<file path="config.mk">
export PLATFORM = asap7
export DESIGN_NAME = cam_rgb565_capture
export DESIGN_NICKNAME = d
export VERILOG_FILES = /design/src/rtl/cam_rgb565_capture_pkg.sv /design/src/rtl/cam_rgb565_capture_rgb565_to_rgb888.sv /design/src/rtl/cam_rgb565_capture.sv
export SDC_FILE = /design/constraint.sdc
export NUM_CORES = 1
export LEC_CHECK = 0
export BUFFER_PORTS_ARGS = -buffer_cell BUFx2_ASAP7_75t_R
export CORE_MARGIN = 1.2
export CORE_UTILIZATION = 45
export CORNER = BC
export CTS_CLUSTER_DIAMETER = 40
export DETAILED_ROUTE_END_ITERATION = 6
export GPL_TIMING_DRIVEN = 1
export PLACE_DENSITY = 0.72
export RECOVER_POWER = 100
export SLEW_MARGIN = 15
export SYNTH_ARGS = -nofsm -noshare
export SYNTH_HDL_FRONTEND = slang
export SYNTH_HIERARCHICAL = 1
export SYNTH_MINIMUM_KEEP_SIZE = 0
export SYNTH_SLANG_ARGS = --single-unit
</file>
<file path="constraint.sdc">
# times in ps, capacitances in fF
create_clock -name clk -period 300 [get_ports clk]
set_clock_uncertainty 20 [all_clocks]
set_input_delay 0 -clock clk [delete_from_list [all_inputs] [get_ports clk]]
set_output_delay 0 -clock clk [all_outputs]
set_load 5 [all_outputs]
</file>
<file path="src/rtl/cam_rgb565_capture_pkg.sv">
// Shared types and constants for the camera RGB565 capture path.
// Field positions are for the 16-bit word {first byte, second byte}.
package cam_pkg;

  localparam int unsigned DEFAULT_IMG_WIDTH  = 640;
  localparam int unsigned DEFAULT_IMG_HEIGHT = 480;

  localparam int unsigned RGB565_R_MSB = 15;
  localparam int unsigned RGB565_R_LSB = 11;
  localparam int unsigned RGB565_G_MSB = 10;
  localparam int unsigned RGB565_G_LSB = 5;
  localparam int unsigned RGB565_B_MSB = 4;
  localparam int unsigned RGB565_B_LSB = 0;

  typedef enum logic [1:0] {
    S_WAIT_VSYNC = 2'd0,
    S_WAIT_FRAME = 2'd1,
    S_HI         = 2'd2,
    S_LO         = 2'd3
  } cam_state_t;

endpackage

</file>
<file path="src/rtl/cam_rgb565_capture_rgb565_to_rgb888.sv">
// Combinational RGB565 -> RGB888 expansion by MSB replication.
module rgb565_to_rgb888
  import cam_pkg::*;
(
  input  logic [15:0] pix_i,
  output logic [7:0]  red_o,
  output logic [7:0]  green_o,
  output logic [7:0]  blue_o
);

  logic [4:0] w_r5;
  logic [5:0] w_g6;
  logic [4:0] w_b5;

  assign w_r5 = pix_i[RGB565_R_MSB:RGB565_R_LSB];
  assign w_g6 = pix_i[RGB565_G_MSB:RGB565_G_LSB];
  assign w_b5 = pix_i[RGB565_B_MSB:RGB565_B_LSB];

  assign red_o   = {w_r5, w_r5[4:2]};
  assign green_o = {w_g6, w_g6[5:4]};
  assign blue_o  = {w_b5, w_b5[4:2]};

endmodule

</file>
<file path="src/rtl/cam_rgb565_capture.sv">
// Camera RGB565 byte-stream capture with pixel/line tracking and frame checks.
// Optional CAM_TEST_PATTERN_EN adds pattern_sel_i (8 vertical colour bars).
module cam_rgb565_capture
  import cam_pkg::*;
#(
  parameter int unsigned IMG_WIDTH  = DEFAULT_IMG_WIDTH,
  parameter int unsigned IMG_HEIGHT = DEFAULT_IMG_HEIGHT
) (
  input  logic                          clk,
  input  logic                          rst,
`ifdef CAM_TEST_PATTERN_EN
  input  logic                          pattern_sel_i,
`endif
  input  logic [7:0]                    cam_data_i,
  input  logic                          cam_byte_valid_i,
  input  logic                          cam_href_i,
  input  logic                          cam_vsync_i,
  output logic [7:0]                    red_o,
  output logic [7:0]                    green_o,
  output logic [7:0]                    blue_o,
  output logic                          done_o,
  output logic [$clog2(IMG_WIDTH)-1:0]  x_o,
  output logic [$clog2(IMG_HEIGHT)-1:0] y_o,
  output logic                          frame_done_o,
  output logic                          frame_err_o
);

  localparam int unsigned XW = $clog2(IMG_WIDTH);
  localparam int unsigned YW = $clog2(IMG_HEIGHT);
  // Counters are one count wider than x/y so they can hold the "past the end" value.
  localparam int unsigned CW = $clog2(IMG_WIDTH + 1);
  localparam int unsigned RW = $clog2(IMG_HEIGHT + 1);
  localparam logic [CW-1:0] COL_LIMIT = CW'(IMG_WIDTH);
  localparam logic [RW-1:0] ROW_LIMIT = RW'(IMG_HEIGHT);

  cam_state_t    r_state;
  logic [7:0]    r_hi_byte;
  logic [CW-1:0] r_col;
  logic [RW-1:0] r_row;
  logic          r_bad;
  logic          r_line_seen;
  logic          r_href_d;
  logic          r_vsync_d;

  logic          w_in_frame;
  logic          w_byte;
  logic          w_href_fall;
  logic          w_vsync_rise;
  logic          w_in_range;
  logic [7:0]    w_cam_r;
  logic [7:0]    w_cam_g;
  logic [7:0]    w_cam_b;
  logic [7:0]    w_pix_r;
  logic [7:0]    w_pix_g;
  logic [7:0]    w_pix_b;

  assign w_in_frame   = (r_state == S_HI) || (r_state == S_LO);
  assign w_byte       = w_in_frame && cam_href_i && cam_byte_valid_i;
  assign w_href_fall  = r_href_d && !cam_href_i;
  assign w_vsync_rise = cam_vsync_i && !r_vsync_d;
  assign w_in_range   = (r_col < COL_LIMIT) && (r_row < ROW_LIMIT);

  rgb565_to_rgb888 u_expand (
    .pix_i   ({r_hi_byte, cam_data_i}),
    .red_o   (w_cam_r),
    .green_o (w_cam_g),
    .blue_o  (w_cam_b)
  );

`ifdef CAM_TEST_PATTERN_EN
  logic [2:0] w_bar;
  assign w_bar   = 3'((32'(r_col) * 32'd8) / 32'(IMG_WIDTH));
  assign w_pix_r = pattern_sel_i ? {8{w_bar[2]}} : w_cam_r;
  assign w_pix_g = pattern_sel_i ? {8{w_bar[1]}} : w_cam_g;
  assign w_pix_b = pattern_sel_i ? {8{w_bar[0]}} : w_cam_b;
`else
  assign w_pix_r = w_cam_r;
  assign w_pix_g = w_cam_g;
  assign w_pix_b = w_cam_b;
`endif

  always_ff @(posedge clk) begin
    if (rst) begin
      r_state      <= S_WAIT_VSYNC;
      r_hi_byte    <= '0;
      r_col        <= '0;
      r_row        <= '0;
      r_bad        <= 1'b0;
      r_line_seen  <= 1'b0;
      r_href_d     <= 1'b0;
      r_vsync_d    <= 1'b0;
      red_o        <= '0;
      green_o      <= '0;
      blue_o       <= '0;
      done_o       <= 1'b0;
      x_o          <= '0;
      y_o          <= '0;
      frame_done_o <= 1'b0;
      frame_err_o  <= 1'b0;
    end else begin
      r_href_d     <= cam_href_i;
      r_vsync_d    <= cam_vsync_i;
      done_o       <= 1'b0;
      frame_done_o <= 1'b0;
      frame_err_o  <= 1'b0;

      case (r_state)
        S_WAIT_VSYNC: begin
          if (cam_vsync_i) r_state <= S_WAIT_FRAME;
        end

        S_WAIT_FRAME: begin
          if (!cam_vsync_i) r_state <= S_HI;
        end

        S_HI, S_LO: begin
          if (w_vsync_rise) begin
            if ((r_row == ROW_LIMIT) && !r_bad) frame_done_o <= 1'b1;
            else                                frame_err_o  <= 1'b1;
            r_state     <= S_WAIT_FRAME;
            r_col       <= '0;
            r_row       <= '0;
            r_bad       <= 1'b0;
            r_line_seen <= 1'b0;
          end else if (w_href_fall) begin
            r_state <= S_HI;
            if (r_state == S_LO) r_bad <= 1'b1;
            if (r_line_seen) begin
              r_col <= '0;
              // Line count saturates at the frame height; any further line is an error.
              if (r_row == ROW_LIMIT) r_bad <= 1'b1;
              else                    r_row <= r_row + RW'(1);
            end
            r_line_seen <= 1'b0;
          end else if (w_byte) begin
            r_line_seen <= 1'b1;
            if (r_state == S_HI) begin
              r_hi_byte <= cam_data_i;
              r_state   <= S_LO;
            end else begin
              r_state <= S_HI;
              if (w_in_range) begin
                done_o  <= 1'b1;
                red_o   <= w_pix_r;
                green_o <= w_pix_g;
                blue_o  <= w_pix_b;
                x_o     <= r_col[XW-1:0];
                y_o     <= r_row[YW-1:0];
                r_col   <= r_col + CW'(1);
              end else begin
                r_bad <= 1'b1;
              end
            end
          end
        end

        default: r_state <= S_WAIT_VSYNC;
      endcase
    end
  end

endmodule

</file>
<file path="asap7_excerpts/config.mk">
# Some lines of asap7/config.mk
# A value set with ?= is a default, which the design's own settings replace.
export DONT_USE_CELLS          = *x1p*_ASAP7* *xp*_ASAP7*
export DONT_USE_CELLS          += SDF* ICG*
export IO_PLACER_H             ?= M4
export IO_PLACER_V             ?= M5
export MIN_ROUTING_LAYER       ?= M2
export MIN_CLK_ROUTING_LAYER   ?= M4
export MAX_ROUTING_LAYER       ?= M7
</file>
<file path="asap7_excerpts/tech.lef">
# Some lines of asap7/lef/asap7_tech_1x_201209.lef
LAYER M2
  TYPE ROUTING ;
  DIRECTION HORIZONTAL ;
  WIDTH 0.018 ;
  PITCH 0.045 0.036 ;
END M2
LAYER M3
  TYPE ROUTING ;
  DIRECTION VERTICAL ;
  PITCH 0.036 ;
  WIDTH 0.018 ;
END M3
LAYER M4
  TYPE ROUTING ;
  DIRECTION HORIZONTAL ;
  PITCH 0.048 ;
  WIDTH 0.024 ;
END M4
LAYER M5
  TYPE ROUTING ;
  DIRECTION VERTICAL ;
  PITCH 0.048 ;
  WIDTH 0.024 ;
END M5
LAYER M6
  TYPE ROUTING ;
  DIRECTION HORIZONTAL ;
  PITCH 0.064 ;
  WIDTH 0.032 ;
END M6
LAYER M7
  TYPE ROUTING ;
  DIRECTION VERTICAL ;
  PITCH 0.064 ;
  WIDTH 0.032 ;
  TYPE ROUTING ;
  DIRECTION VERTICAL ;
END M7
# Some lines of asap7/lef/asap7sc7p5t_28_R_1x_220121a.lef
SITE asap7sc7p5t
  CLASS CORE ;
  SIZE 0.054 BY 0.270 ;
END asap7sc7p5t
</file>
<file path="asap7_excerpts/setRC.tcl">
# Some lines of asap7/setRC.tcl
# Resistance in kohm and capacitance in fF, per um of wire. Final timing uses extracted values instead.
set_layer_rc -layer M2 -resistance 4.62311E-02 -capacitance 1.84542E-01
set_layer_rc -layer M3 -resistance 3.63251E-02 -capacitance 1.53955E-01
set_layer_rc -layer M4 -resistance 2.03083E-02 -capacitance 1.89434E-01
set_layer_rc -layer M5 -resistance 1.93005E-02 -capacitance 1.71593E-01
set_layer_rc -layer M6 -resistance 1.18619E-02 -capacitance 1.76146E-01
set_layer_rc -layer M7 -resistance 1.25311E-02 -capacitance 1.47030E-01
set_wire_rc -signal -resistance 3.23151E-02 -capacitance 1.73323E-01
set_wire_rc -clock -resistance 5.13971E-02 -capacitance 1.44549E-01
</file>
<file path="asap7_excerpts/cells.lib">
/* An excerpt, not the whole library; the values are those that the flow read. Cells: for some kinds
   of gate, the type with the most total area after synthesis of the first run. Some cells of the
   worst setup path after layout of the first run are included. Delay tables are given for some arcs
   of that path, cut to the rows and columns near its slews and loads. All files have the units and
   conditions of the first. Other cells, attributes and tables are omitted. */
/* asap7/lib/NLDM/asap7sc7p5t_INVBUF_RVT_FF_nldm_220122.lib.gz */
library (asap7sc7p5t_INVBUF_RVT_FF_nldm_211120) {
  delay_model : table_lookup;
  capacitive_load_unit (1,ff);
  leakage_power_unit : "1pW";
  time_unit : "1ps";
  voltage_unit : "1V";
  nom_temperature : 0;
  nom_voltage : 0.77;
  operating_conditions (PVT_0P77V_0C) {
    process : 1;
    temperature : 0;
    voltage : 0.77;
  }
  lu_table_template (delay_template_7x7_x1) {
    variable_1 : input_net_transition;
    variable_2 : total_output_net_capacitance;
  }
  cell (BUFx2_ASAP7_75t_R) {
    area : 0.0729;
    leakage_power () {
      value : 86.9786;
    }
    pin (Y) {
      direction : output;
      function : "A";
      timing () {
        related_pin : "A";
        timing_sense : positive_unate;
        timing_type : combinational;
        cell_rise (delay_template_7x7_x1) {
          index_1 ("5, 10, 20, 40, 80");
          index_2 ("1.44, 2.88, 5.76, 11.52, 23.04");
          values ( \
            "12.833, 15.1458, 19.2469, 27.0069, 42.2618", \
            "14.375, 16.6819, 20.7855, 28.5441, 43.7948", \
            "17.1077, 19.4002, 23.4934, 31.2509, 46.5124", \
            "20.8177, 23.184, 27.2907, 35.1222, 50.3904", \
            "25.6039, 28.1015, 32.3042, 40.0777, 55.4388" \
          );
        }
      }
    }
    pin (A) {
      direction : input;
      capacitance : 0.577042;
      rise_capacitance : 0.577042;
      fall_capacitance : 0.576706;
    }
  }
  cell (INVx1_ASAP7_75t_R) {
    area : 0.04374;
    leakage_power () {
      value : 32.6162;
    }
    pin (Y) {
      direction : output;
      function : "!A";
    }
    pin (A) {
      direction : input;
      capacitance : 0.683716;
      rise_capacitance : 0.683678;
      fall_capacitance : 0.683716;
    }
  }
}
/* asap7/lib/NLDM/asap7sc7p5t_OA_RVT_FF_nldm_211120.lib.gz */
library (asap7sc7p5t_OA_RVT_FF_nldm_211120) {
  lu_table_template (delay_template_7x7_x1) {
    variable_1 : input_net_transition;
    variable_2 : total_output_net_capacitance;
  }
  cell (OA211x2_ASAP7_75t_R) {
    area : 0.11664;
    leakage_power () {
      value : 109.87;
    }
    pin (Y) {
      direction : output;
      function : "(A1 * B * C) + (A2 * B * C)";
      timing () {
        related_pin : "A2";
        timing_sense : positive_unate;
        timing_type : combinational;
        cell_rise (delay_template_7x7_x1) {
          index_1 ("20, 40, 80");
          index_2 ("1.44, 2.88");
          values ( \
            "22.9453, 25.7867", \
            "27.1119, 30.025", \
            "32.6219, 35.5712" \
          );
        }
      }
    }
    pin (A1) {
      direction : input;
      capacitance : 0.541166;
      rise_capacitance : 0.536639;
      fall_capacitance : 0.541166;
    }
    pin (A2) {
      direction : input;
      capacitance : 0.570419;
      rise_capacitance : 0.570067;
      fall_capacitance : 0.570419;
    }
    pin (B) {
      direction : input;
      capacitance : 0.437017;
      rise_capacitance : 0.437017;
      fall_capacitance : 0.430291;
    }
    pin (C) {
      direction : input;
      capacitance : 0.447261;
      rise_capacitance : 0.447261;
      fall_capacitance : 0.439142;
    }
  }
}
/* asap7/lib/NLDM/asap7sc7p5t_SIMPLE_RVT_FF_nldm_211120.lib.gz */
library (asap7sc7p5t_SIMPLE_RVT_FF_nldm_250407) {
  lu_table_template (delay_template_7x7) {
    variable_1 : input_net_transition;
    variable_2 : total_output_net_capacitance;
  }
  cell (AND4x2_ASAP7_75t_R) {
    area : 0.11664;
    pin (Y) {
      direction : output;
      function : "(A * B * C * D)";
      timing () {
        related_pin : "A";
        timing_sense : positive_unate;
        timing_type : combinational;
        cell_fall (delay_template_7x7) {
          index_1 ("10, 20, 40");
          index_2 ("1.44, 2.88");
          values ( \
            "13.7882, 15.8993", \
            "16.7743, 18.9133", \
            "20.8804, 23.1463" \
          );
        }
      }
    }
    pin (A) {
      direction : input;
      capacitance : 0.656848;
      rise_capacitance : 0.655768;
      fall_capacitance : 0.656848;
    }
    pin (B) {
      direction : input;
      capacitance : 0.613642;
      rise_capacitance : 0.613642;
      fall_capacitance : 0.602716;
    }
    pin (C) {
      direction : input;
      capacitance : 0.611367;
      rise_capacitance : 0.611367;
      fall_capacitance : 0.600087;
    }
    pin (D) {
      direction : input;
      capacitance : 0.629098;
      rise_capacitance : 0.629098;
      fall_capacitance : 0.616871;
    }
  }
  cell (NAND2x1_ASAP7_75t_R) {
    area : 0.08748;
    pin (Y) {
      direction : output;
      function : "(!A) + (!B)";
      timing () {
        related_pin : "B";
        timing_sense : negative_unate;
        timing_type : combinational;
        cell_rise (delay_template_7x7) {
          index_1 ("5, 10, 20");
          index_2 ("5.76, 11.52, 23.04, 46.08");
          values ( \
            "19.9626, 35.14, 65.3641, 125.764", \
            "21.6295, 36.8554, 67.1283, 127.512", \
            "25.0184, 40.2995, 70.6058, 131.058" \
          );
        }
      }
    }
    pin (A) {
      direction : input;
      capacitance : 1.07898;
      rise_capacitance : 1.07898;
      fall_capacitance : 1.04531;
    }
    pin (B) {
      direction : input;
      capacitance : 1.08055;
      rise_capacitance : 1.07894;
      fall_capacitance : 1.08055;
    }
  }
  cell (OR4x1_ASAP7_75t_R) {
    area : 0.10206;
    pin (Y) {
      direction : output;
      function : "(A) + (B) + (C) + (D)";
      timing () {
        related_pin : "B";
        timing_sense : positive_unate;
        timing_type : combinational;
        cell_fall (delay_template_7x7) {
          index_1 ("10, 20, 40");
          index_2 ("2.88, 5.76");
          values ( \
            "32.2623, 40.1823", \
            "34.3977, 42.3257", \
            "38.4304, 46.4657" \
          );
        }
      }
    }
    pin (A) {
      direction : input;
      capacitance : 0.65693;
      rise_capacitance : 0.65693;
      fall_capacitance : 0.65538;
    }
    pin (B) {
      direction : input;
      capacitance : 0.613645;
      rise_capacitance : 0.602144;
      fall_capacitance : 0.613645;
    }
    pin (C) {
      direction : input;
      capacitance : 0.612334;
      rise_capacitance : 0.599666;
      fall_capacitance : 0.612334;
    }
    pin (D) {
      direction : input;
      capacitance : 0.630443;
      rise_capacitance : 0.61667;
      fall_capacitance : 0.630443;
    }
  }
}
/* asap7/lib/NLDM/asap7sc7p5t_SEQ_RVT_FF_nldm_220123.lib */
library (asap7sc7p5t_SEQ_RVT_FF_nldm_220123) {
  lu_table_template (delay_template_7x7) {
    variable_1 : input_net_transition;
    variable_2 : total_output_net_capacitance;
  }
  cell (DFFHQNx1_ASAP7_75t_R) {
    area : 0.2916;
    leakage_power () {
      value : 150.698;
    }
    pin (QN) {
      direction : output;
      function : "IQN";
      timing () {
        related_pin : "CLK";
        timing_sense : non_unate;
        timing_type : rising_edge;
        cell_fall (delay_template_7x7) {
          index_1 ("10, 20, 40");
          index_2 ("2.88, 5.76");
          values ( \
            "43.095, 51.954", \
            "45.8049, 54.6668", \
            "49.7248, 58.5865" \
          );
        }
      }
    }
    pin (CLK) {
      direction : input;
      capacitance : 0.52201;
      rise_capacitance : 0.517449;
      fall_capacitance : 0.52201;
    }
    pin (D) {
      direction : input;
      capacitance : 0.62135;
      rise_capacitance : 0.62135;
      fall_capacitance : 0.619256;
    }
    ff (IQN,IQNN) {
      clocked_on : "CLK";
      next_state : "!D";
    }
  }
}
</file>
### Yosys cells after proc, flatten, opt, wreduce, memory -nomap -nowiden

Cells that the tools add are included.

| word-level totals | value |
|---|---|
| register bits after elaboration | 79 |
| logic and storage cells | 92 |
| output and inout bits | 46 |
| bits of input ports | 13 |

| operators by class | value |
|---|---|
| eq/ne operators | 11 |
| add/sub/neg operators | 2 |
| bitwise operators | 5 |
| mux-type cells | 31 |
| reduce and logical (&&, ||, !) cells | 25 |
| magnitude comparators | 2 |

Operators with widths:

| operator | number |
|---|---|
| $mux 10 | 6 |
| $mux 9 | 4 |
| $mux 1 | 15 |
| $add 10x1->10 const B | 1 |
| $lt 10x10->1 const B | 1 |
| $mux 2 | 5 |
| $reduce_and 5->1 | 2 |
| $add 9x1->9 const B | 1 |
| $eq 9x9->1 const B | 1 |
| $lt 9x9->1 const B | 1 |
| $reduce_and 4->1 | 2 |
| $logic_and 1x1->1 | 6 |
| $ne 2x2->1 const B | 3 |
| $ne 3x3->1 const B | 2 |
| $pmux 2 s3 | 1 |
| $reduce_and 6->1 | 1 |
| $reduce_bool 3->1 | 2 |
| $reduce_or 6->1 | 1 |
| $not 1->1 | 5 |
| $eq 2x2->1 const B | 2 |
| $ne 4x4->1 const B | 1 |
| $reduce_bool 2->1 | 2 |
| $logic_not 1->1 | 3 |
| $ne 3x2->1 const B | 1 |
| other kinds (7) | 7 |

### Depth between registers and ports, before layout

Gate-level depths: netlist of the first run.

| logic depth | value |
|---|---|
| depth in word-level cells | 8 |
| mapped depth | 8 |
| depth with buffers taken out | 5 |

### Cells and area by module

Netlist of the first run, hierarchy kept.

Modules (own cells, without submodules):

| module | area each (um^2) | sequential area each (um^2) | times used | cells an instance |
|---|---|---|---|---|
| cam_rgb565_capture | 51.861 | 23.036 | 1 | 400 |
| rgb565_to_rgb888 | 1.750 | 0.000 | 1 | 24 |

### Least setup slack after synthesis of the first run

No wires, ideal clock.

| timing path | value |
|---|---|
| path type | reg2reg |
| start point | reg r_row[6] |
| end point | reg r_row[5] |
| period minus slack after synthesis | 235.4 ps |
| arrival time | 200.2 ps |
| required time | 264.8 ps |
| buffers on the path | 2 |
| library setup time | 15.2 ps |
| cell stages (with the launch flop) | 8 |
| slack | 64.6 ps |
| path through | DFFHQNx1 > OR4x2 > OR4x1 > OA211x2 > BUFx6f > BUFx12f > NAND3x2 > AND3x2 |

| on the way | value |
|---|---|
| longest elaborated chain between the ends | 3 |

RTL lines:

| element | line | RTL |
|---|---|---|
| start: declaration | cam_rgb565_capture.sv:39 | `logic [RW-1:0] r_row;` |
| start signal: assignment | cam_rgb565_capture.sv:132 | `else r_row <= r_row + RW'(1);` |
| $eq 9x9->1 | cam_rgb565_capture.sv:131 | `if (r_row == ROW_LIMIT) r_bad <= 1'b1;` |
| $ne 2x2->1 (no source line) | - |  |
| $reduce_and 4->1 (no source line) | - |  |

No other way between the ends.
A chain may end at the register's enable or synchronous reset.

### Worst setup path after layout of the first run

| timing path | value |
|---|---|
| start point | reg r_row[6] |
| end point | reg blue_o[0] |

| on the way | value |
|---|---|
| longest elaborated chain between the ends | 3 |

RTL lines:

| element | line | RTL |
|---|---|---|
| $lt 9x9->1 | cam_rgb565_capture.sv:61 | `assign w_in_range = (r_col < COL_LIMIT) && (r_row < ROW_LIMIT);` |
| $logic_and 1x1->1 | cam_rgb565_capture.sv:61 |  |
| $reduce_and 6->1 (no source line) | - |  |
| end signal: assignment | cam_rgb565_capture.sv:146 | `blue_o <= w_pix_b;` |
| end: declaration | cam_rgb565_capture.sv:20 | `output logic [7:0] blue_o,` |

No other way between the ends.

### Use of the excerpt's cells after synthesis of the first run

Cells by type:

| cell type | number | area of all instances (um^2) |
|---|---|---|
| DFFHQNx1 | 79 | 23.036 |
| OA211x2 | 50 | 5.832 |
| BUFx2 | 44 | 3.208 |
| INVx1 | 70 | 3.062 |
| NAND2x1 | 30 | 2.624 |
| OR4x1 | 7 | 0.714 |
| AND4x2 | 2 | 0.233 |
| types not in the excerpt (26) | 142 | 14.901 |
| all cells | 424 | 53.611 |

### Worst setup path after layout of the first run, arc by arc

Loads are pin plus wire capacitance. Wire resistance can move a delay away from a plain table lookup.

| start of the path | value |
|---|---|
| path type | reg2reg |
| launch clock arrival | 46.9 ps |

Arcs:

| cell type | arc | edges | input wire delay (ps) | input slew (ps) | fanout | load capacitance (fF) | arc delay (ps) | arrival at the output (ps) |
|---|---|---|---|---|---|---|---|---|
| DFFHQNx1 | CLK -> QN | rise -> fall | 0.0 | 18.2 | 5 | 4.58 | 50.4 | 97.3 |
| OR4x1 | B -> Y | fall -> fall | 0.3 | 34.4 | 5 | 4.50 | 41.6 | 139.2 |
| AND4x2 | A -> Y | fall -> fall | 0.4 | 30.4 | 3 | 2.45 | 20.4 | 160.0 |
| NAND2x1 | B -> Y | fall -> rise | 0.2 | 9.7 | 14 | 11.81 | 36.9 | 197.0 |
| BUFx2 | A -> Y | rise -> rise | 0.6 | 79.2 | 20 | 14.76 | 42.4 | 240.1 |
| OA211x2 | A2 -> Y | rise -> rise | 2.9 | 51.9 | 1 | 0.69 | 27.2 | 270.2 |
| BUFx2 | A -> Y | rise -> rise | 0.1 | 8.7 | 1 | 0.72 | 12.8 | 283.0 |

| end of the path | value |
|---|---|
| arrival time | 283.1 ps |
| required time | 320.5 ps |
| slack | 37.4 ps |

==> metrics.txt, run 1 <==
# TYPE chip_impl_metric gauge
chip_impl_info{name="path_class",value="flip-flop to flip-flop"} 1
chip_impl_info{name="yosysTopAreaCell",value="DFFHQNx1"} 1
chip_impl_metric{name="routed_via_density",unit=""} 6.288
chip_impl_metric{name="reg2regPathDepth",unit=""} 6
chip_impl_metric{name="grt_max_degree",unit=""} 34
chip_impl_info{name="unrepaired_setup_endpoints_after_global_routing",value="false"} 1
chip_impl_metric{name="grt_pass1_wl",unit="um"} 1642
chip_impl_metric{name="worstSkewPairLatency",unit="ps"} 48
chip_impl_metric{name="syn2layout_area_growth",unit="%"} 17.49
chip_impl_metric{name="final_min_period_over_clock_period",unit="%"} 87.53
chip_impl_metric{name="die_width",unit="um"} 13.31
chip_impl_metric{name="per_instance_average_area_after_synthesis",unit="sq um"} 0.1264
chip_impl_metric{name="hold_ws",unit="ps"} 0.4849
chip_impl_metric{name="cts_inserted_buffers",unit=""} 9
chip_impl_metric{name="max_slew.worst_pin.slew",unit="ps"} 106.7
chip_impl_metric{name="drt_pass1_iterations",unit=""} 4
chip_impl_metric{name="drtIter0Drc",unit=""} 120
chip_impl_metric{name="postCtsSetupRepairBufs",unit=""} 0
chip_impl_info{name="critical_path.endpoint_type",value="flip-flop"} 1
chip_impl_metric{name="core.rowCount",unit=""} 39
chip_impl_metric{name="pin_count",unit=""} 59
chip_impl_metric{name="portBuffers",unit=""} 58
chip_impl_info{name="timing.critical_path.from",value="r_row[6]"} 1
chip_impl_metric{name="fin_crit",unit="ps"} 262.6
chip_impl_metric{name="ys_seq_elements",unit=""} 79
chip_impl_info{name="crit_slowest_cell",value="DFFHQNx1"} 1
chip_impl_metric{name="cp_max_fo",unit=""} 20
chip_impl_metric{name="unique_cell_type_count_in_the_yosys_netlist",unit=""} 33
chip_impl_info{name="worstReg2RegStart",value="r_row[6]"} 1
chip_impl_info{name="tritoncts_clock_tree",value="done"} 1
chip_impl_metric{name="finalSetupViolations",unit=""} 0
chip_impl_metric{name="synthesis.nets",unit=""} 437
chip_impl_metric{name="final.setup.tns",unit="ps"} 0
chip_impl_metric{name="postLayoutCellArea",unit="sq um"} 62.99
chip_impl_metric{name="place_hpwl",unit="um"} 642.9
chip_impl_metric{name="floorplan.die_area",unit="sq um"} 177.3
chip_impl_metric{name="synthesis.instances",unit=""} 424
chip_impl_info{name="synth_comb_area_leader",value="compound AO/OA/AOI/OAI gates"} 1
chip_impl_info{name="worstPathCellList",value="OR4x1, AND4x2, NAND2x1, BUFx2, OA211x2, BUFx2"} 1
chip_impl_metric{name="report.final.hold_viol_count",unit=""} 0
chip_impl_metric{name="worst_slew_margin_rel",unit="%"} 66.67
chip_impl_metric{name="critical-path-max-stage-delay",unit="ps"} 50
chip_impl_metric{name="cts.path.max_buffers",unit=""} 2
chip_impl_metric{name="synth_fa_ha_area_share",unit="%"} 0
chip_impl_metric{name="ys_warn_count",unit=""} 33
chip_impl_metric{name="route.vias.total",unit=""} 3754
chip_impl_metric{name="die-height",unit="um"} 13.31
chip_impl_metric{name="synth_xor_area_share",unit="%"} 0
chip_impl_info{name="post_synth_top_flop",value="DFFHQNx1"} 1
chip_impl_info{name="timing.critical_path.to",value="blue_o[0]"} 1
chip_impl_metric{name="drc_viols",unit=""} 0
chip_impl_metric{name="drv_slew",unit=""} 0
chip_impl_metric{name="worst_ep_required_time",unit="ps"} 321
chip_impl_metric{name="cts.sink_count",unit=""} 79
chip_impl_info{name="cts.root.buffer_cell",value="BUFx4"} 1
chip_impl_metric{name="initial_utilization",unit="%"} 46.91
chip_impl_metric{name="total_power_density_per_cell_area",unit="nW/um^2"} 11730
chip_impl_metric{name="achievable-frequency",unit="GHz"} 3.808
chip_impl_metric{name="place.gp.congestion",unit=""} 0.5298
chip_impl_metric{name="cts-htree-levels",unit=""} 3
chip_impl_metric{name="synthesis.area",unit="sq um"} 53.61
chip_impl_info{name="cell_type_with_the_highest_occurrence_count_on_the_critical_path",value="BUFx2"} 1
chip_impl_metric{name="final_net_count",unit=""} 527
chip_impl_metric{name="grt_pass1_vias",unit=""} 3556
chip_impl_info{name="worst_setup_path_start_kind",value="flip-flop"} 1
chip_impl_metric{name="ctsResizeCount",unit=""} 0
chip_impl_metric{name="static-leakage-power",unit="nW"} 41.68
chip_impl_info{name="post_synth_main_area_contributors",value="DFFHQNx1 43%, OA211x2 11%, BUFx2 6.0%, INVx1 5.7%, OR2x2 5.1%"} 1
chip_impl_info{name="min_path_type",value="primary input to flip-flop"} 1
chip_impl_metric{name="yosys.area_share.simple",unit="%"} 20.91
chip_impl_metric{name="grt.overflow.total",unit=""} 0
chip_impl_metric{name="worst-r2r-setup-slack",unit="ps"} 37
chip_impl_info{name="capturing_point_of_the_worst_reg2reg_path",value="blue_o[0]"} 1
chip_impl_metric{name="core_area",unit="sq um"} 114.3
chip_impl_metric{name="synth_compound_gate_area_share",unit="%"} 22.41
chip_impl_metric{name="num_antenna_cells",unit=""} 0
chip_impl_metric{name="synth_top_area_share",unit="%"} 42.97
chip_impl_metric{name="irDropWorstVdd",unit="mV"} 5.774
chip_impl_metric{name="postPlaceCellArea",unit="sq um"} 56.67
chip_impl_metric{name="post_drt_wl_per_cell",unit="um"} 1.642
chip_impl_metric{name="critical_path_arrival",unit="ps"} 283
chip_impl_metric{name="cts.clk_slew.worst_paths",unit="ps"} 18
chip_impl_metric{name="synth.yosys.seq_area_share",unit="%"} 42.97
chip_impl_metric{name="maximum_capacitance_violations",unit=""} 0
chip_impl_metric{name="finalWirelength",unit="um"} 980
chip_impl_metric{name="drive_above_1_share",unit="%"} 50.10
chip_impl_info{name="outcome",value="finished, final reports clean"} 1
chip_impl_metric{name="drtAntennaViolNets",unit=""} 0
chip_impl_metric{name="track_usage",unit="%"} 6.922
chip_impl_metric{name="synthArstFlopShare",unit="%"} 0
chip_impl_metric{name="cts_hold_repair.buffers",unit=""} 65
routing by layer:
metal / vias up / track usage (%) / share of wire [%] / wire [um]
M6: 0 / 0 / 0 / 0
M4: 44 / 2.706 / 7.1 / 70
M1: 1555 / - / - / -
M3: 151 / 13.25 / 48 / 468
M7: - / 0 / 0 / 0
M2: 2004 / 15.43 / 41 / 402
M5: 0 / 2.510 / 4.0 / 39
state kept, by name (all words and copies together), names as in the netlist, 2 cells and up:
| register | flops |
|---|---|
| blue_o | 8 |
| r_row | 9 |
| green_o | 8 |
| r_state | 2 |
| x_o | 10 |
| r_col | 10 |
| r_hi_byte | 8 |
| red_o | 8 |
| y_o | 9 |
synthesized netlist by cell type, drive strengths merged (5+ instances only):
master / count
OA211: 50
INV: 70
NAND2: 30
BUF: 52
AOI21: 13
AO21: 10
OA21: 20
DFFHQN: 79
NOR2: 12
AND2: 8
OR3: 9
OR4: 8
AOI211: 5
OR2: 31
AND3: 8
layout by cell type, fill, tap and decap left out, types with 2 or more instances in the layout:
cell type	n
OR2x2	31
AO32x1	2
OR3x1	9
AO21x1	10
NAND2x1	30
NOR3x1	3
INVx5	2
OA211x2	50
AND3x1	7
AOI21x1	13
AOI211x1	5
OR4x1	8
AND5x1	3
BUFx2	132
NOR2x1	12
DFFHQNx1	79
OA21x2	20
INVx1	70
AND2x2	8
BUFx4	9
AND4x2	2
OAI21x1	3
area by class of cell:
class | count | area (sq um)
clock inverter | 3 | 0.2770
inverter | 70 | 3.062
multi-input combinational | 223 | 23.15
sequential | 79 | 23.04
timing repair buffer | 131 | 9.564
tap | 78 | 2.274
clock buffer | 13 | 1.618
fill | 589 | 51.31
kinds of logic (layout without fill, tap and decap cells):
group,Yosys count,count (layout)
buf+inv,122,217
simple gates,118,118
compound gates,105,105
flops,79,79
worst max-delay path, delay by kind of cell (launching register included):
kind	cells	cell delay [ps]
AO/OA/AOI/OAI	1	27
buffers and inverters	2	55
flip-flops	1	50
AND/OR/NAND/NOR	3	99
stage by stage:
stage                     util (%)  power [mW]  cells  setup WS (ps)
after global placement       49.59      0.4530    515          57.87
final                        55.11      0.7391    597          37.41
after CTS                    55.39      0.7411    596          53.71
after floorplan                  -      0.4500    424          64.59
after global routing         55.11      0.7552    597          28.64
after detailed placement     49.59      0.4532    515          53.91
worst min path at each step:
stage / start / endpoint / slack [ps] / depth (start not counted)
finish: rst / r_col[1] / 0.5 / 6
global route: rst / r_col[1] / 0.9 / 6
CTS: rst / r_col[1] / 0.01 / 6
detailed placement: cam_href_i / r_href_d / 2 / 2
global placement: cam_href_i / r_href_d / 1 / 2
floorplan: cam_href_i / r_href_d / -17 / 1
power by group:
group          internal [mW]  total, mW  switching [mW]
combinational         0.0264     0.0522          0.0257
sequential             0.399      0.402         0.00289
clock                  0.139      0.285           0.146
total                  0.565      0.739           0.174
Note: power is estimated with default switching activity, not from simulation.
==> inputs of run 2 (changes only) <==
--- a/config.mk
+++ b/config.mk
@@ -9,6 +9,7 @@
 export CORE_MARGIN = 1.2
 export CORE_UTILIZATION = 45
 export CORNER = BC
+export CTS_BUF_LIST = BUFx8_ASAP7_75t_R
 export CTS_CLUSTER_DIAMETER = 40
 export DETAILED_ROUTE_END_ITERATION = 6
 export GPL_TIMING_DRIVEN = 1
==> run 2 against run 1 <==
  * Critical path depth did not move
  * Register-to-register slack about the same
  * Utilization fell by 0.43 points
  * Sequential share of layout area rose by 0.29 points
  * Flip-flop and latch count unchanged
  * Total power rose by 3.5%
  * Critical path type unchanged
  * Global-route usage shrank 0.054 points
  * Highest routed layer unchanged
  * Final cell count is 1.8% lower
==> metrics.txt, run 2 (synthesis results as in run 1) <==
# TYPE chip_impl_metric gauge
chip_impl_info{name="layout_common_cells",value="119 x BUFx2, 79 x DFFHQNx1, 72 x INVx1, 50 x OA211x2, 31 x OR2x2"} 1
chip_impl_metric{name="achievable-frequency",unit="GHz"} 3.796
chip_impl_metric{name="worst-r2r-setup-slack",unit="ps"} 37
chip_impl_metric{name="drv_slew",unit=""} 0
chip_impl_metric{name="route.m3.wl",unit="um"} 451
chip_impl_metric{name="worst_slew_margin_rel",unit="%"} 66.32
chip_impl_metric{name="m4_usage",unit="%"} 2.573
chip_impl_metric{name="ctsResizeCount",unit=""} 0
chip_impl_metric{name="sw_frac_of_total",unit="%"} 23.35
chip_impl_metric{name="maximum_capacitance_violations",unit=""} 0
chip_impl_metric{name="cts.clk_slew.worst_paths",unit="ps"} 13
chip_impl_metric{name="final_net_count",unit=""} 516
chip_impl_metric{name="final-instance-count-excl-fill",unit=""} 586
chip_impl_metric{name="power_frac_comb",unit="%"} 6.4
chip_impl_metric{name="place_hpwl",unit="um"} 642.9
chip_impl_metric{name="fillCellCount",unit=""} 581
chip_impl_metric{name="dp.cells",unit=""} 515
chip_impl_metric{name="critical_path_arrival",unit="ps"} 281
chip_impl_info{name="cts.root.buffer_cell",value="BUFx8"} 1
chip_impl_metric{name="initial_utilization",unit="%"} 46.91
chip_impl_metric{name="final_min_period_over_clock_period",unit="%"} 87.81
chip_impl_metric{name="grt_pass1_wl",unit="um"} 1625
chip_impl_metric{name="core.rowCount",unit=""} 39
chip_impl_info{name="min_path_type",value="primary input to flip-flop"} 1
chip_impl_metric{name="m2_length",unit="um"} 405
chip_impl_metric{name="grt_pass1_vias",unit=""} 3511
chip_impl_metric{name="routed_via_density",unit=""} 6.345
chip_impl_metric{name="layout.core_utilization",unit="%"} 54.68
chip_impl_metric{name="core_area",unit="sq um"} 114.3
chip_impl_metric{name="seq_power_share",unit="%"} 52.9
chip_impl_metric{name="drt_pass1_iterations",unit=""} 3
chip_impl_metric{name="drc_viols",unit=""} 0
chip_impl_metric{name="drtAntennaViolNets",unit=""} 0
chip_impl_metric{name="floorplan.die_area",unit="sq um"} 177.3
chip_impl_info{name="worst_setup_path_start_kind",value="flip-flop"} 1
chip_impl_metric{name="grt_max_degree",unit=""} 34
chip_impl_metric{name="finalWirelength",unit="um"} 966
chip_impl_metric{name="pin_count",unit=""} 59
chip_impl_info{name="layout.cells.most_common",value="BUFx2"} 1
chip_impl_metric{name="syn2layout_area_growth",unit="%"} 16.56
chip_impl_metric{name="cellInternalPower",unit="mW"} 0.5865
chip_impl_metric{name="static-leakage-power",unit="nW"} 41.49
chip_impl_metric{name="dpl_worst_slack",unit="ps"} 53.91
chip_impl_info{name="largest_registers",value="r_col: 10 flops, x_o: 10 flops"} 1
chip_impl_info{name="busiest_layer",value="M2"} 1
chip_impl_metric{name="die-height",unit="um"} 13.31
chip_impl_metric{name="drtIter0Drc",unit=""} 105
chip_impl_metric{name="cts_hold_repair.buffers",unit=""} 55
chip_impl_metric{name="post_drt_wl_per_cell",unit="um"} 1.648
chip_impl_metric{name="die_width",unit="um"} 13.31
chip_impl_metric{name="fin_crit",unit="ps"} 263.4
chip_impl_metric{name="wl_m4",unit="um"} 72
chip_impl_metric{name="cts-htree-levels",unit=""} 3
chip_impl_metric{name="clkPwrFrac",unit="%"} 40.7
chip_impl_metric{name="cts_inserted_buffers",unit=""} 9
chip_impl_metric{name="max_slew.worst_pin.slew",unit="ps"} 107.8
chip_impl_metric{name="worst_ep_required_time",unit="ps"} 317
chip_impl_info{name="tritoncts_clock_tree",value="done"} 1
chip_impl_metric{name="cp_max_fo",unit=""} 30
chip_impl_metric{name="drive_above_1_share",unit="%"} 48.62
chip_impl_metric{name="grt.overflow.total",unit=""} 0
chip_impl_metric{name="final.setup.tns",unit="ps"} 0
chip_impl_info{name="path_class",value="flip-flop to flip-flop"} 1
chip_impl_metric{name="postCtsSetupRepairBufs",unit=""} 0
chip_impl_metric{name="route.vias.total",unit=""} 3718
chip_impl_metric{name="worstSkewPairLatency",unit="ps"} 41
chip_impl_metric{name="setup_ws",unit="ps"} 36.56
chip_impl_metric{name="switchingPower",unit="mW"} 0.1787
chip_impl_metric{name="portBuffers",unit=""} 58
chip_impl_metric{name="report.final.hold_viol_count",unit=""} 0
chip_impl_metric{name="m3_usage",unit="%"} 12.96
chip_impl_metric{name="cts.path.max_buffers",unit=""} 2
chip_impl_metric{name="totalPowerFinal",unit="mW"} 0.7652
chip_impl_metric{name="place.gp.congestion",unit=""} 0.5298
chip_impl_metric{name="total_power_density_per_cell_area",unit="nW/um^2"} 12250
chip_impl_metric{name="irDropWorstVdd",unit="mV"} 5.454
chip_impl_metric{name="cts.sink_count",unit=""} 79
chip_impl_info{name="unrepaired_setup_endpoints_after_global_routing",value="false"} 1
chip_impl_metric{name="num_antenna_cells",unit=""} 0
chip_impl_metric{name="track_usage",unit="%"} 6.868
chip_impl_info{name="outcome",value="finished, final reports clean"} 1
chip_impl_info{name="critical_path.endpoint_type",value="flip-flop"} 1
chip_impl_metric{name="finalSetupViolations",unit=""} 0
chip_impl_metric{name="m2_usage",unit="%"} 15.74
-- run 2: cell count changes in the layout (fill, tap and decap cells not counted) --
cell    before  now
INVx1       70   72
BUFx4f       1    0
BUFx4        9    0
INVx4        0    1
BUFx8        0   10
BUFx2      132  119
BUFx24       1    0
-- run 2: routing by layer --
metal  part of all wire (%)  up-vias
M1                        -     1533
M2                       42     1965
M3                       47      176
M4                      7.5       44
M5                      3.8        0
M6                        0        0
M7                        0        -
-- run 2: final cells by class --
cell class / count / area, sq um / share of cell area [%]
Clock inverter: 6 / 0.4520 / 0.7233
Sequential cell: 79 / 23.04 / 36.86
Timing Repair Buffer: 120 / 8.763 / 14.02
Clock buffer: 10 / 1.750 / 2.800
Multi-Input combinational cell: 223 / 23.15 / 37.05
Tap cell: 78 / 2.274 / 3.640
Inverter: 70 / 3.062 / 4.900
-- run 2: critical path: stages (launching register included) --
cell      delay [ps]
DFFHQNx1          49
OR4x1             42
AND5x1            28
BUFx2             42
OR2x2             30
OA211x2           26
BUFx2             14
-- run 2: power groups by stage --
stage | combinational, mW | clock [mW] | sequential, mW
after CTS | 0.0492 | 0.315 | 0.405
final | 0.0490 | 0.312 | 0.404
after floorplan | 0.0338 | 0 | 0.416
after global routing | 0.0513 | 0.325 | 0.404
after global placement | 0.0357 | 0 | 0.417
after detailed placement | 0.0360 | 0 | 0.417
-- run 2: metrics by stage --
stage,hold slack (ps),instance area (sq um)
global route,6.649,62.49
CTS,5.791,62.88
detailed placement,1.673,56.67
global placement,1.238,56.67
floorplan,-17.04,53.61
finish,6.560,62.49
-- run 2: path summary, 6_finish.rpt --
kind | startpoint | end | depth (start not counted)
hold / removal | cam_vsync_i | r_vsync_d | 6
setup reg to reg | r_row[6] | blue_o[7] | 6
setup / recovery | r_row[6] | blue_o[7] | 6
hold reg to reg | x_o[8] | x_o[8] | 1
==> inputs of run 3 (changes only) <==
--- a/config.mk
+++ b/config.mk
@@ -14,7 +14,7 @@
 export DETAILED_ROUTE_END_ITERATION = 6
 export GPL_TIMING_DRIVEN = 1
 export PLACE_DENSITY = 0.72
-export RECOVER_POWER = 100
+export SETUP_SLACK_MARGIN = 5.0
 export SLEW_MARGIN = 15
 export SYNTH_ARGS = -nofsm -noshare
 export SYNTH_HDL_FRONTEND = slang
==> run 3 against run 2 <==
  * First-iteration DRC count rose by 22%
  * Die area did not move
  * Global-route usage did not move
  * Sequential power barely moved
  * Clock-buffer cell count did not move
  * Non-clock buffer count did not move
  * Total power rose by 0.14%
  * Setup slack improved by 16 ps
  * Cell area rose by 0.63%
  * Fmax rose by 6.6%
  * Largest power group unchanged
==> metrics.txt, run 3 (synthesis results as in run 1) <==
# TYPE chip_impl_metric gauge
chip_impl_metric{name="totalPowerFinal",unit="mW"} 0.7663
chip_impl_metric{name="m3_usage",unit="%"} 12.96
chip_impl_metric{name="core.rowCount",unit=""} 39
chip_impl_metric{name="worst-r2r-setup-slack",unit="ps"} 53
chip_impl_metric{name="cts.sink_count",unit=""} 79
chip_impl_metric{name="worstSkewPairLatency",unit="ps"} 41
chip_impl_metric{name="drv_slew",unit=""} 0
chip_impl_metric{name="register_area",unit="sq um"} 23.04
chip_impl_metric{name="report.final.hold_viol_count",unit=""} 0
chip_impl_metric{name="cts.clk_slew.worst_paths",unit="ps"} 13
chip_impl_metric{name="die-height",unit="um"} 13.31
chip_impl_metric{name="worst_ep_required_time",unit="ps"} 313
chip_impl_info{name="largest_registers",value="r_col: 10 flops, x_o: 10 flops"} 1
chip_impl_metric{name="cp_max_fo",unit=""} 14
chip_impl_metric{name="clkPwrFrac",unit="%"} 40.7
chip_impl_info{name="critical_path.endpoint_type",value="flip-flop"} 1
chip_impl_info{name="layout.cells.most_common",value="BUFx2"} 1
chip_impl_info{name="worstReg2RegStart",value="r_row[6]"} 1
chip_impl_metric{name="cts_inserted_buffers",unit=""} 9
chip_impl_metric{name="ctsResizeCount",unit=""} 0
chip_impl_metric{name="postPlaceCellArea",unit="sq um"} 56.67
chip_impl_metric{name="initial_utilization",unit="%"} 46.91
chip_impl_info{name="timing.hold.worst.start",value="cam_href_i"} 1
chip_impl_metric{name="critical_path_arrival",unit="ps"} 260
chip_impl_info{name="cts.root.buffer_cell",value="BUFx8"} 1
chip_impl_metric{name="place.gp.congestion",unit=""} 0.5298
chip_impl_metric{name="drt_pass1_iterations",unit=""} 4
chip_impl_info{name="tritoncts_clock_tree",value="done"} 1
chip_impl_metric{name="max_slew.worst_pin.slew",unit="ps"} 105.8
chip_impl_metric{name="cts_hold_repair.buffers",unit=""} 55
chip_impl_metric{name="static-leakage-power",unit="nW"} 42.07
chip_impl_metric{name="finalSetupViolations",unit=""} 0
chip_impl_metric{name="routed_via_density",unit=""} 6.290
chip_impl_metric{name="irDropWorstVdd",unit="mV"} 5.466
chip_impl_metric{name="switchingPower",unit="mW"} 0.1793
chip_impl_metric{name="finalWirelength",unit="um"} 966
chip_impl_metric{name="grt_max_degree",unit=""} 34
chip_impl_metric{name="floorplan.die_area",unit="sq um"} 177.3
chip_impl_info{name="path_class",value="flip-flop to flip-flop"} 1
chip_impl_metric{name="seq_power_share",unit="%"} 52.8
chip_impl_metric{name="track_usage",unit="%"} 6.868
chip_impl_info{name="outcome",value="finished, final reports clean"} 1
chip_impl_metric{name="drive_above_1_share",unit="%"} 49.02
chip_impl_metric{name="grt_pass1_wl",unit="um"} 1625
chip_impl_metric{name="achievable-frequency",unit="GHz"} 4.045
chip_impl_metric{name="grt_pass1_vias",unit=""} 3511
chip_impl_metric{name="worst_slew_margin_rel",unit="%"} 66.92
chip_impl_info{name="hold_path_end",value="r_href_d"} 1
chip_impl_metric{name="m2_usage",unit="%"} 15.74
chip_impl_info{name="layout_common_cells",value="113 x BUFx2, 79 x DFFHQNx1, 72 x INVx1, 50 x OA211x2, 31 x OR2x2"} 1
chip_impl_metric{name="post_drt_wl_per_cell",unit="um"} 1.648
chip_impl_metric{name="drtIter0Drc",unit=""} 128
chip_impl_metric{name="postCtsSetupRepairBufs",unit=""} 0
chip_impl_info{name="min_path_type",value="primary input to flip-flop"} 1
chip_impl_metric{name="pin_count",unit=""} 59
chip_impl_metric{name="m4_usage",unit="%"} 2.573
chip_impl_info{name="worst_setup_path_start_kind",value="flip-flop"} 1
chip_impl_metric{name="die_width",unit="um"} 13.31
chip_impl_metric{name="route.vias.total",unit=""} 3686
chip_impl_metric{name="portBuffers",unit=""} 58
chip_impl_metric{name="drtAntennaViolNets",unit=""} 0
chip_impl_metric{name="cellInternalPower",unit="mW"} 0.5869
chip_impl_metric{name="whs_path_depth",unit=""} 6
chip_impl_metric{name="total_power_density_per_cell_area",unit="nW/um^2"} 12190
chip_impl_metric{name="postLayoutCellArea",unit="sq um"} 62.88
chip_impl_metric{name="grt.overflow.total",unit=""} 0
chip_impl_metric{name="syn2layout_area_growth",unit="%"} 17.30
chip_impl_info{name="capturing_point_of_the_worst_reg2reg_path",value="blue_o[5]"} 1
chip_impl_metric{name="num_antenna_cells",unit=""} 0
chip_impl_info{name="unrepaired_setup_endpoints_after_global_routing",value="false"} 1
chip_impl_metric{name="drc_viols",unit=""} 0
chip_impl_metric{name="cts-htree-levels",unit=""} 3
chip_impl_metric{name="final.setup.tns",unit="ps"} 0
chip_impl_metric{name="final_min_period_over_clock_period",unit="%"} 82.40
chip_impl_metric{name="core_area",unit="sq um"} 114.3
chip_impl_metric{name="final_net_count",unit=""} 516
chip_impl_metric{name="maximum_capacitance_violations",unit=""} 0
chip_impl_metric{name="fin_crit",unit="ps"} 247.2
chip_impl_metric{name="fillCellCount",unit=""} 576
chip_impl_metric{name="multi_input_area",unit="sq um"} 23.40
chip_impl_metric{name="sw_frac_of_total",unit="%"} 23.40
chip_impl_metric{name="power_frac_comb",unit="%"} 6.5
chip_impl_metric{name="reg2regPathDepth",unit=""} 6
chip_impl_metric{name="place_hpwl",unit="um"} 642.9
chip_impl_info{name="timing.critical_path.from",value="r_row[6]"} 1
chip_impl_info{name="busiest_layer",value="M2"} 1
chip_impl_metric{name="cts.path.max_buffers",unit=""} 2
run 3: cell types whose count changed in the layout (fill, tap and decap cells not counted):
cell    previous run  this run
AND5x2             0         1
AND2x2             8         7
AND2x4             0         1
OR4x2              0         1
BUFx6f             0         1
OR4x1              8         7
BUFx3              1         6
BUFx2            119       113
AND5x1             3         2
run 3: critical path, stage by stage (launching register included):
cell and delay (ps):
DFFHQNx1 49, OR4x2 43, AND4x2 19, NAND2x1 40, BUFx3 32, OA211x2 22
BUFx2 13
run 3: layer usage:
layer,routed length [um],share of wire [%]
M5,38,3.9
M7,0,0
M6,0,0
M3,455,47
M4,74,7.7
M2,397,41
run 3: cell type report:
cell class	count	share of cell area [%]
Timing Repair Buffer	120	14.17
Inverter	70	4.869
Sequential cell	79	36.63
Tap cell	78	3.617
Clock buffer	10	2.782
Multi-Input combinational cell	223	37.21
Clock inverter	6	0.7188
run 3: how the worst max path moves through the flow:
stage	to	slack (ps)	cells past startpoint
2_1_floorplan	r_row[5]	65	7
3_3_place_gp	r_row[5]	58	5
3_5_place_dp	r_row[5]	54	5
4_1_cts	blue_o[1]	55	6
5_1_grt	blue_o[5]	48	6
6_report	blue_o[5]	53	6
run 3: power groups by stage:
stage	Clock, mW	Combinational (mW)	Sequential [mW]
after CTS	0.315	0.0492	0.405
after floorplan	0	0.0338	0.416
after detailed placement	0	0.0360	0.417
after global routing	0.325	0.0519	0.404
after global placement	0	0.0357	0.417
final	0.312	0.0497	0.405
run 3: through the flow:
stage	instances	hold slack, ps	util (%)	setup WS, ps
CTS	586	5.791	55.02	55.12
finish	586	7.087	55.02	52.80
global placement	515	1.238	49.59	57.87
global route	586	6.649	55.02	47.86
detailed placement	515	1.673	49.59	53.91
floorplan	424	-17.04	-	64.59
